`src/rtl/core_test_monitor.sv`:
```
// core_test_monitor: run monitor with pc/inst trace buffer, cycle watchdog and sticky pass/fail/timeout verdict
module core_test_monitor #(
  parameter int XLEN        = 32,
  parameter int GP_W        = 3,
  parameter int PASS_GP     = 1,
  parameter int TRACE_DEPTH = 16,
  parameter int SAMPLE_DIV  = 5,
  parameter int TIMEOUT     = 4096,
  parameter int CNT_W       = 32,
  localparam int AW = $clog2(TRACE_DEPTH),
  localparam int DW = $clog2(SAMPLE_DIV + 1)
) (
  input  logic            clk,
  input  logic            rst,
  input  logic            start,
  input  logic [XLEN-1:0] pc,
  input  logic [XLEN-1:0] inst,
  input  logic            exit,
  input  logic [GP_W-1:0] gp,
  input  logic [AW-1:0]   rd_idx,
  output logic [XLEN-1:0] rd_pc,
  output logic [XLEN-1:0] rd_inst,
  output logic [AW:0]     trace_count,
  output logic [CNT_W-1:0] cycle_cnt,
  output logic [CNT_W-1:0] sample_cnt,
  output logic [1:0]      status,
  output logic            done,
  output logic [GP_W-1:0] gp_final
);
  typedef enum logic [1:0] {S_IDLE, S_RUN, S_DONE} state_t;
  state_t state_q, state_d;
  logic [CNT_W-1:0] cycle_q, cycle_d, sample_q, sample_d;
  logic [DW-1:0] div_q, div_d;
  logic [AW-1:0] wr_ptr_q, wr_ptr_d, rd_addr;
  logic [AW:0] count_q, count_d;
  logic [1:0] status_q, status_d;
  logic done_q, done_d, we;
  logic [GP_W-1:0] gp_final_q, gp_final_d;
  logic [2*XLEN-1:0] mem_q [TRACE_DEPTH];
  logic [2*XLEN-1:0] rd_q;
  // Index 0 is the newest entry, so read backwards from the last write position
  assign rd_addr = wr_ptr_q - AW'(1) - rd_idx;
  // Next-state: counting, sampling and verdict all resolve on the same RUN edge
  always_comb begin
    state_d = state_q;
    cycle_d = cycle_q;
    sample_d = sample_q;
    div_d = div_q;
    wr_ptr_d = wr_ptr_q;
    count_d = count_q;
    status_d = status_q;
    done_d = done_q;
    gp_final_d = gp_final_q;
    we = 1'b0;
    if (state_q == S_IDLE && start) state_d = S_RUN;
    if (state_q == S_RUN) begin
      cycle_d = cycle_q + CNT_W'(1);
      we = div_q == DW'(SAMPLE_DIV - 1);
      div_d = we ? '0 : div_q + DW'(1);
      wr_ptr_d = we ? wr_ptr_q + AW'(1) : wr_ptr_q;
      count_d = (we && count_q != (AW+1)'(TRACE_DEPTH)) ? count_q + (AW+1)'(1) : count_q;
      sample_d = we ? sample_q + CNT_W'(1) : sample_q;
      if (exit || cycle_q == CNT_W'(TIMEOUT - 1)) begin
        status_d = !exit ? 2'd3 : (gp == GP_W'(PASS_GP)) ? 2'd1 : 2'd2;
        gp_final_d = gp;
        done_d = 1'b1;
        state_d = S_DONE;
      end
    end
  end
  // Control and counter registers
  always_ff @(posedge clk) begin
    if (rst) begin
      state_q <= S_IDLE;
      cycle_q <= '0;
      sample_q <= '0;
      div_q <= '0;
      wr_ptr_q <= '0;
      count_q <= '0;
      status_q <= '0;
      done_q <= 1'b0;
      gp_final_q <= '0;
    end else begin
      state_q <= state_d;
      cycle_q <= cycle_d;
      sample_q <= sample_d;
      div_q <= div_d;
      wr_ptr_q <= wr_ptr_d;
      count_q <= count_d;
      status_q <= status_d;
      done_q <= done_d;
      gp_final_q <= gp_final_d;
    end
  end
  // Trace storage has no reset; stale entries are masked by trace_count
  always_ff @(posedge clk) begin
    if (we && !rst) mem_q[wr_ptr_q] <= {pc, inst};
  end
  // Registered trace read port
  always_ff @(posedge clk) begin
    if (rst) rd_q <= '0;
    else rd_q <= mem_q[rd_addr];
  end
  assign {rd_pc, rd_inst} = rd_q;
  assign trace_count = count_q;
  assign cycle_cnt = cycle_q;
  assign sample_cnt = sample_q;
  assign status = status_q;
  assign done = done_q;
  assign gp_final = gp_final_q;
endmodule
```
`config.mk`:
```
export PLATFORM = ihp-sg13g2
export DESIGN_NAME = core_test_monitor
export DESIGN_NICKNAME = d
export VERILOG_FILES = /design/src/rtl/core_test_monitor.sv
export SDC_FILE = /design/constraint.sdc
export NUM_CORES = 1
export LEC_CHECK = 0
export ABC_CLOCK_PERIOD_IN_PS = 1640
export CAP_MARGIN = 20
export CORE_MARGIN = 20
export CORE_UTILIZATION = 40
export CTS_BUF_LIST = sg13g2_buf_16
export DETAILED_ROUTE_END_ITERATION = 7
export DONT_BUFFER_PORTS = 1
export GPL_ROUTABILITY_DRIVEN = 0
export RECOVER_POWER = 25
export SYNTH_ARGS = -nofsm -noshare
export SYNTH_HDL_FRONTEND = slang
export SYNTH_SLANG_ARGS = --single-unit
```
`constraint.sdc`:
```
create_clock -name clk -period 1.64 [get_ports clk]
set_input_delay 0.246 -clock clk [delete_from_list [all_inputs] [get_ports clk]]
set_output_delay 0.246 -clock clk [all_outputs]
set_load 0.02 [all_outputs]
```
==> reports/results.tsv, run 1 <==
metric	value	unit
status	complete, but fails checks	
violations	max-fanout violations	
clk_pin_slew	0.02	ns
finalSetupViolations	0	
critPathCaptureType	flop	
yosys_warnings	1	
die_w	540.3	µm
hp-class	in -> reg	
via_per_inst	5.679	
ys_seq_area_frac	0.5736	
syn_area	100100	µm²
r2r_end	mem_q[0][30]	
fin_crit_sh	0.9898	
fin_hold_ws	0.1347	ns
port_buffers	0	
drtIter0Drc	1332	
final_design_area_no_fill	123000	µm²
yosysMostFrequentCell	dfrbpq_1	
critical_path_required	1.95	ns
insertion_delay	0.43	ns
hp-start	rst	
grt_remaining_overflow	0	
synth_area_leaders	dfrbpq_1, mux2_1, mux4_1, o21ai_1, buf_8	
clock-sinks	1172	
die_height	540.3	µm
slowest_stage	mux2_1	
critPathCapture	mem_q[0][30]	
drv_fanout	2	
postLayoutCoreUtil	0.4972	
rr_startpoint	state_q[1]	
slew_violations	0	
dr_total_vias	33600	
grt_max_degree	78	
worst-setup-path-type	reg -> reg	
taps	0	
grt_usage	0.08021	
max_freq	616.1	MHz
drive_above_1_share	0.1025	
cts_buffer_depth	4	
htree_levels	5	
yosysTopAreaCell	dfrbpq_1	
antenna_found_initial	6	
tightest_slew	0.3874	ns
p_leak	8722	nW
final_nets	5978	
period_needed	1.623	ns
rr_worst_depth	10	
yosysUniqueCellTypes	38	
avgSynthCellArea	24.00	µm²
dpl_cell_area	109300	µm²
hpwl	134000	µm
startpoint	state_q[1]	
ios	214	
ir_drop	0.01618	V
ant_nets	0	
synth_ff_type	dfrbpq_1	
cp_cell_sequence	nand2b_2 -> nor4_2 -> buf_8 -> nor2b_2 -> nand2_2 -> nor4_2 -> buf_2 -> buf_8 -> buf_1 -> mux2_1	
maxCapViolations	0	
power_density	558.9	nW/µm²
grt_pass1_vias	35600	
core_area	247400	µm²
cpPeakStageDelay	0.18	ns
worstPathArrival	1.93	ns
drc	0	
rrSetupSlack	0.02	ns
dr.pass1.iters	5	
synth_common_cells	dfrbpq_1, mux2_1, o21ai_1, inv_1, nand2_1	
rsz0062_at_grt	yes	
grt_pass1_wl	275400	µm
wl	190300	µm
start_util	0.4046	
dieArea	291900	µm²
start_kind	flop	
clock_skew	0.01150	ns
synth_top_area_frac	0.5736	
numCtsBuffers	196	
cts_tree	built	
syn2layout_area_growth	22.89	%
wire_per_inst	32.16	µm
hold_viol	0	
slew_headroom	0.8455	
critPathMaxFanout	5	
cts-root-buf	buf_16	
rows	131	
synth-seq-cells	1172	
synthesis.instances	4170	
cells in the final DEF, fill, tap and decap left out, types with 106 or more instances in the layout:
master	instances
a22oi_1	128
buf_1	371
buf_16	239
buf_2	106
buf_8	146
dfrbpq_1	1170
inv_1	277
mux2_1	1156
mux4_1	128
nand2_1	225
o21ai_1	331
tiehi	1172
per-layer routing:
layer | global-route usage | vias to the layer above | wire (µm)
Metal2 | 0.1894 | 15350 | 101100
Metal3 | 0.1356 | 359 | 86280
Metal5 | 0 | - | 64
Metal4 | 0.0004764 | 8 | 2856
Metal1 | - | 17880 | -
worst max-delay path, delay by kind of cell, from the launching register on:
kind	cells	cell delay (ns)
buffers and inverters	4	0.52
AND/OR/NAND/NOR	5	0.64
flip-flops	1	0.17
multiplexers	1	0.18
state kept, by name, summed over array words and instances, names as in the netlist:
| signal | count |
|---|---|
| done | 1 |
| rd_q | 64 |
| trace_count | 5 |
| cycle_cnt | 32 |
| state_q | 2 |
| sample_cnt | 32 |
| status | 2 |
| gp_final | 3 |
| div_q | 3 |
| mem_q | 1024 |
| wr_ptr_q | 4 |
power breakdown:
group / internal (mW) / total [mW] / switching (mW)
Clock: 18.5 / 27.6 / 9.09
Combinational: 1.15 / 2.47 / 1.32
Sequential: 38.5 / 38.7 / 0.134
metrics by stage:
step | setup TNS, ns | cells | setup WS, ns | power, mW
after global routing | -2.257 | 5916 | -0.06935 | 70.32
after floorplan | 0 | 5341 | 0.1621 | 40.51
after detailed placement | -1.467 | 5411 | -0.2584 | 40.82
after CTS | -0.01054 | 5712 | -0.003094 | 68.81
final | 0 | 5916 | 0.01677 | 68.75
after global placement | -0.2882 | 5410 | -0.07262 | 40.81
layout make-up:
type	instances	area [µm²]
Tie cell	1172	8506
Fill cell	13080	124400
Sequential cell	1172	57420
Clock buffer	209	9480
Timing Repair Buffer	815	10960
Antenna cell	1	5.443
Inverter	277	1508
Clock inverter	1	10.89
Multi-Input combinational cell	2269	35120
logic make-up after synthesis:
family | after synthesis | share of synthesized area
other | 1 | 0.00007251
DFF | 1172 | 0.5736
buffers and inverters | 728 | 0.07593
xor gates and xnor gates | 66 | 0.009571
and+or+nand+nor | 445 | 0.03705
muxes | 1285 | 0.2585
AOI/OAI and AO/OA | 473 | 0.04532
worst min path at each step:
stage,to,slack (ns),depth (start not counted)
2_1_floorplan,mem_q[11][43],0.28,2
3_3_place_gp,mem_q[15][31],0.29,2
3_5_place_dp,mem_q[11][12],0.29,2
4_1_cts,mem_q[11][22],-0.17,2
5_1_grt,rd_q[61],0.09,3
6_report,rd_q[21],0.13,3
what timing repair did:
item	4_1_cts	5_1_grt
setup buffers	11	59
hold buffers	80	1
endpoints found under the setup margin	188	316
gates resized for setup	31	141
endpoints found under the hold margin	1108	16
pin swaps	8	35
Power figures use the tool's default switching activity.
==> inputs of run 2 (changes only) <==
--- a/config.mk
+++ b/config.mk
@@ -7,12 +7,15 @@
 export LEC_CHECK = 0
 export ABC_CLOCK_PERIOD_IN_PS = 1640
 export CAP_MARGIN = 20
+export CELL_PAD_IN_SITES_DETAIL_PLACEMENT = 2
+export CELL_PAD_IN_SITES_GLOBAL_PLACEMENT = 2
 export CORE_MARGIN = 20
 export CORE_UTILIZATION = 40
 export CTS_BUF_LIST = sg13g2_buf_16
 export DETAILED_ROUTE_END_ITERATION = 7
 export DONT_BUFFER_PORTS = 1
 export GPL_ROUTABILITY_DRIVEN = 0
+export PLACE_DENSITY_LB_ADDON = 0.1
 export RECOVER_POWER = 25
 export SYNTH_ARGS = -nofsm -noshare
 export SYNTH_HDL_FRONTEND = slang
==> run 2 against run 1 <==
The run still ends with max-fanout violations unresolved. Clock power about the same. Final cell count is 1.3% higher. Worst setup slack lost 0.015 ns. Sequential power is essentially flat. Sequential share of layout area decreased by 0.78 points. Global-route usage grew 1.1 points. Power grew 0.41%. Flip-flop and latch count is the same. Combinational power is 4% higher. Cell area increased by 1.7%. Die area unchanged.
==> reports/results.tsv, run 2 (synthesized netlist as in run 1, its figures left out) <==
metric	value	unit	change
via_per_inst	5.669		-0.17%
worst-setup-path-type	reg -> reg		
core_area	247400	µm²	unchanged
period_needed	1.639	ns	+0.01549 ns
final_common_cell	tiehi		
critPathMaxFanout	6		+1
status	complete, but fails checks		
final_design_area_no_fill	125100	µm²	+1.7%
maxCapViolations	0		unchanged
dr_total_vias	33960		+1.1%
wl	216500	µm	+14%
antenna_found_initial	17		+11
critical_path_required	1.95	ns	about the same
routed-wl-metal3	96110	µm	+11%
start_util	0.4046		unchanged
drive_above_1_share	0.1080		+0.005521
final_cell_mix	tiehi, dfrbpq_1, mux2_1		
final_cell_count_no_fill	5990		+1.3%
fin_hold_ws	0.1408	ns	+0.006033 ns
slew_headroom	0.8413		-0.004210
wire_per_inst	36.14	µm	+12%
rows	131		unchanged
finalSetupViolations	0		unchanged
rsz0062_at_grt	yes		
finalPower	69.03	mW	+0.41%
p_leak	8507	nW	-2.5%
grt_remaining_overflow	0		unchanged
drv_fanout	3		+1
route.layer.metal2.wl	119200	µm	+18%
drc	0		unchanged
tightest_slew	0.3980	ns	+0.01056 ns
grt_pass1_wl	308900	µm	+12%
grt_pass1_vias	37800		+6.2%
hpwl	152200	µm	+14%
die_w	540.3	µm	unchanged
start_kind	flop		
syn2layout_area_growth	24.97	%	
dr.pass1.iters	4		-1
htree_levels	5		unchanged
dieArea	291900	µm²	unchanged
violations	max-fanout violations		
clock-sinks	1172		unchanged
ios	214		unchanged
clock_skew	0.01027	ns	-0.001226 ns
power_density	551.8	nW/µm²	-1.3%
insertion_delay	0.43	ns	about the same
drtIter0Drc	1142		-14%
fin_crit_sh	0.9992		+0.009447
worstPathArrival	1.94	ns	about the same
dpl_cell_area	110600	µm²	+1.2%
final_nets	6046		+1.1%
cts-root-buf	buf_16		
nFillCells	14000		+7.0%
largest_reg_flops	1024		unchanged
taps	0		unchanged
critPathCaptureType	flop		
hold_viol	0		unchanged
ir_drop	0.02013	V	+24%
reg.largest.list	mem_q (1024), rd_q (64)		
hp-class	in -> reg		
grt_usage	0.09087		+0.01066
ant_nets	0		unchanged
top_register	mem_q		
cts_tree	built		
slew_violations	0		unchanged
dp.cells	5445		+0.63%
die_height	540.3	µm	unchanged
grt_max_degree	94		+21%
cts_buffer_depth	4		unchanged
max_freq	610.2	MHz	-0.95%
postLayoutCoreUtil	0.5056		+0.008433
numCtsBuffers	196		unchanged
clk_pin_slew	0.03	ns	about the same
port_buffers	0		unchanged
dr_wl_metal4	930	µm	-67%
## run 2: path summary, 6_finish.rpt
| path | start | endpoint | slack [ns] | depth (start not counted) |
|---|---|---|---|---|
| worst max-delay path | state_q[1] | mem_q[0][60] | 0.001 | 10 |
| worst min-delay path | rst | rd_q[5] | 0.14 | 3 |
| worst max register to register | state_q[1] | mem_q[0][60] | 0.001 | 10 |
| worst min register to register | mem_q[15][59] | mem_q[15][59] | 0.30 | 2 |
## run 2: area by class of cell
type,instances,area [µm²],area share
sequential,1172,57420,0.4590
multi-input combinational,2269,35150,0.2810
timing repair buffer,883,12990,0.1038
clock buffer,209,9480,0.07578
tie,1172,8506,0.06799
inverter,277,1508,0.01205
antenna,7,38.10,0.0003046
clock inverter,1,10.89,0.00008702
## run 2: worst max-delay path, stage by stage (launching register included)
cell	delay, ns
dfrbpq_2	0.18
nand2b_2	0.11
nor4_2	0.12
buf_8	0.13
nor2b_2	0.16
nand2_2	0.10
nor4_2	0.17
buf_4	0.19
buf_16	0.10
buf_2	0.11
mux2_1	0.16
## run 2: routing by layer
layer,vias to the layer above,part of all wire,track usage
Metal4,17,0.0043,0
Metal2,15700,0.55,0.2197
Metal5,-,0.0011,0
Metal1,18080,-,-
Metal3,154,0.44,0.1500
## run 2: power by group
group,total (mW),switching [mW],internal [mW]
clock,27.8,9.26,18.5
combinational,2.56,1.36,1.20
sequential,38.7,0.140,38.5
## run 2: stage by stage
stage	TNS, ns	worst slack, ns
4_1_cts	0	0.0003737
3_3_place_gp	-0.2310	-0.08679
3_5_place_dp	-0.8042	-0.1193
5_1_grt	-9.651	-0.08348
2_1_floorplan	0	0.1621
6_report	0	0.001279
## run 2: what timing repair did
action                                  CTS  global route
hold buffers                            109             7
setup buffers                             3            78
gates resized for setup                   5           147
pin swaps                                 4            34
endpoints found under the hold margin  1108            59
gates cloned                              0             0
setup endpoints to repair                21           532
==> inputs of run 3 (changes only) <==
--- a/config.mk
+++ b/config.mk
@@ -5,16 +5,15 @@
 export SDC_FILE = /design/constraint.sdc
 export NUM_CORES = 1
 export LEC_CHECK = 0
-export ABC_CLOCK_PERIOD_IN_PS = 1640
 export CAP_MARGIN = 20
 export CELL_PAD_IN_SITES_DETAIL_PLACEMENT = 2
 export CELL_PAD_IN_SITES_GLOBAL_PLACEMENT = 2
 export CORE_MARGIN = 20
 export CORE_UTILIZATION = 40
-export CTS_BUF_LIST = sg13g2_buf_16
 export DETAILED_ROUTE_END_ITERATION = 7
 export DONT_BUFFER_PORTS = 1
 export GPL_ROUTABILITY_DRIVEN = 0
+export HOLD_SLACK_MARGIN = 0.12
 export PLACE_DENSITY_LB_ADDON = 0.1
 export RECOVER_POWER = 25
 export SYNTH_ARGS = -nofsm -noshare
==> run 3 against run 2 <==
The run still ends with max-fanout violations unresolved. Worst setup slack better by 0.00089 ns. Combinational power hardly changed. Sequential power hardly changed. Hold slack better by 0.089 ns. Final cell count hardly changed. Count of clock-buffer cells in the layout stayed put. First-iteration DRC count is 3.8% higher. Critical endpoint unchanged. Largest cell class unchanged.
==> reports/results.tsv, run 3 (synthesized netlist as in run 1, its figures left out) <==
metric	value	unit	change
p_clk_frac	0.403		about the same
grt_pass1_wl	308900	µm	unchanged
ios	214		unchanged
die_w	540.3	µm	unchanged
worstPathArrival	1.94	ns	about the same
fin_crit_sh	0.9987		about the same
finalPower	69.04	mW	about the same
grt_remaining_overflow	0		unchanged
clock_skew	0.01125	ns	+0.0009779 ns
cpPeakStageDelay	0.19	ns	about the same
cts_buffer_depth	4		unchanged
port_buffers	0		unchanged
hold_viol	0		unchanged
start_util	0.4046		unchanged
p_int	58.26	mW	about the same
hp-class	in -> reg		
wire_per_inst	36.18	µm	+0.11%
via_per_inst	5.677		+0.14%
syn2layout_area_growth	24.99	%	about the same
ir_drop	0.02014	V	about the same
final_nets	6047		+0.017%
clk_pin_slew	0.03	ns	about the same
startpoint	state_q[1]		
dr.pass1.iters	5		+1
final_common_cell	tiehi		
drive_above_1_share	0.1080		about the same
antenna_found_initial	17		unchanged
finalSetupViolations	0		unchanged
largest_reg_flops	1024		unchanged
slowest_stage	buf_4		
top_register	mem_q		
grt_max_degree	94		unchanged
grt_usage	0.09087		unchanged
critPathMaxFanout	6		unchanged
setup_slack	0.002168	ns	+0.0008886 ns
die_height	540.3	µm	unchanged
start_kind	flop		
cp_top_family	simple AND/OR/NAND/NOR gates		
cts_tree	built		
p_switching	10.77	mW	about the same
htree_levels	5		unchanged
insertion_delay	0.43	ns	about the same
pwr-share-seq	0.560		about the same
slew_violations	0		unchanged
dieArea	291900	µm²	unchanged
combinationalPowerShare	0.037		about the same
taps	0		unchanged
worst-setup-path-type	reg -> reg		
cpMostUsedCell	nor4_2		
tightest_slew	0.3940	ns	-0.003976 ns
power_density	551.8	nW/µm²	about the same
violations	max-fanout violations		
final_cell_count_no_fill	5991		+0.017%
nFillCells	14000		+0.014%
drc	0		unchanged
finalSetupTns	0	ns	unchanged
drtIter0Drc	1185		+3.8%
dpl_worst_slack	-0.1193	ns	unchanged
final_cell_mix	tiehi, dfrbpq_1, mux2_1		
core_area	247400	µm²	unchanged
maxCapViolations	0		unchanged
critPathCaptureType	flop		
period_needed	1.638	ns	-0.0008886 ns
dr_total_vias	34010		+0.16%
rows	131		unchanged
cp_num_buf_inv	4		unchanged
postLayoutCoreUtil	0.5057		about the same
status	complete, but fails checks		
reg.largest.list	mem_q (1024), rd_q (64)		
dp.cells	5445		unchanged
ant_nets	0		unchanged
clock-sinks	1172		unchanged
drv_fanout	3		unchanged
p_leak	8506	nW	about the same
rr_startpoint	state_q[1]		
critical_path_required	1.95	ns	about the same
numCtsBuffers	196		unchanged
wl	216800	µm	+0.13%
cts-root-buf	buf_16		
cp_cell_sequence	nand2b_2 -> nor4_2 -> buf_8 -> nor2b_2 -> nand2_2 -> nor4_2 -> buf_4 -> buf_16 -> buf_2 -> mux2_1		
rsz0062_at_grt	yes		
grt_pass1_vias	37800		unchanged
hpwl	152200	µm	unchanged
max_freq	610.6	MHz	about the same
p_sw_frac	0.1560		about the same
slew_headroom	0.8429		+0.001586
hp-start	rst		
-- run 3: layout make-up --
class	instances	area (µm²)	area share
repair buffers	884	13000	0.1039
flip-flops and latches	1172	57420	0.4590
multi-input cells	2269	35150	0.2809
diodes	7	38.10	0.0003045
tie cells	1172	8506	0.06799
clock buffers	209	9480	0.07577
inverters	277	1508	0.01205
clock inverters	1	10.89	0.00008701
-- run 3: final timing paths --
check,to,slack (ns),cells past startpoint
worst max-delay path,mem_q[0][60],0.002,10
worst min-delay path,mem_q[0][15],0.23,4
worst max register to register,mem_q[0][60],0.002,10
worst min register to register,mem_q[15][59],0.30,2
-- run 3: power groups by stage --
stage | registers (mW) | logic, mW | clock network (mW)
2_1_floorplan | 38.9 | 1.60 | 0
3_3_place_gp | 39.0 | 1.92 | 0
3_5_place_dp | 39.0 | 1.93 | 0
4_1_cts | 38.7 | 2.32 | 28.1
5_1_grt | 38.7 | 2.82 | 29.2
6_report | 38.7 | 2.57 | 27.8
-- run 3: worst min-delay path: stages --
cell and delay [ns]:
nor4_2 0.05, buf_4 0.11, buf_16 0.09, mux2_1 0.09
-- run 3: what timing repair did --
action / 4_1_cts / 5_1_grt
pin swaps: 4 / 34
setup buffers: 3 / 78
hold endpoints to repair: 1108 / 59
cloned: 0 / 0
endpoints found under the setup margin: 21 / 532
hold buffers: 109 / 8
gates resized for setup: 5 / 147
-- run 3: routing by layer --
layer / vias up / global-route usage / wire length, µm
Metal5: - / 0 / 108
Metal2: 15750 / 0.2197 / 119300
Metal1: 18090 / - / -
Metal3: 166 / 0.1500 / 96320
Metal4: 14 / 0 / 1005
-- run 3: metrics by stage --
step | cell area, µm² | hold slack [ns]
5_1_grt | 125100 | 0.1707
6_report | 125100 | 0.2302
2_1_floorplan | 108600 | 0.2798
3_5_place_dp | 110600 | 0.2932
4_1_cts | 122000 | -0.1994
3_3_place_gp | 110600 | 0.2907
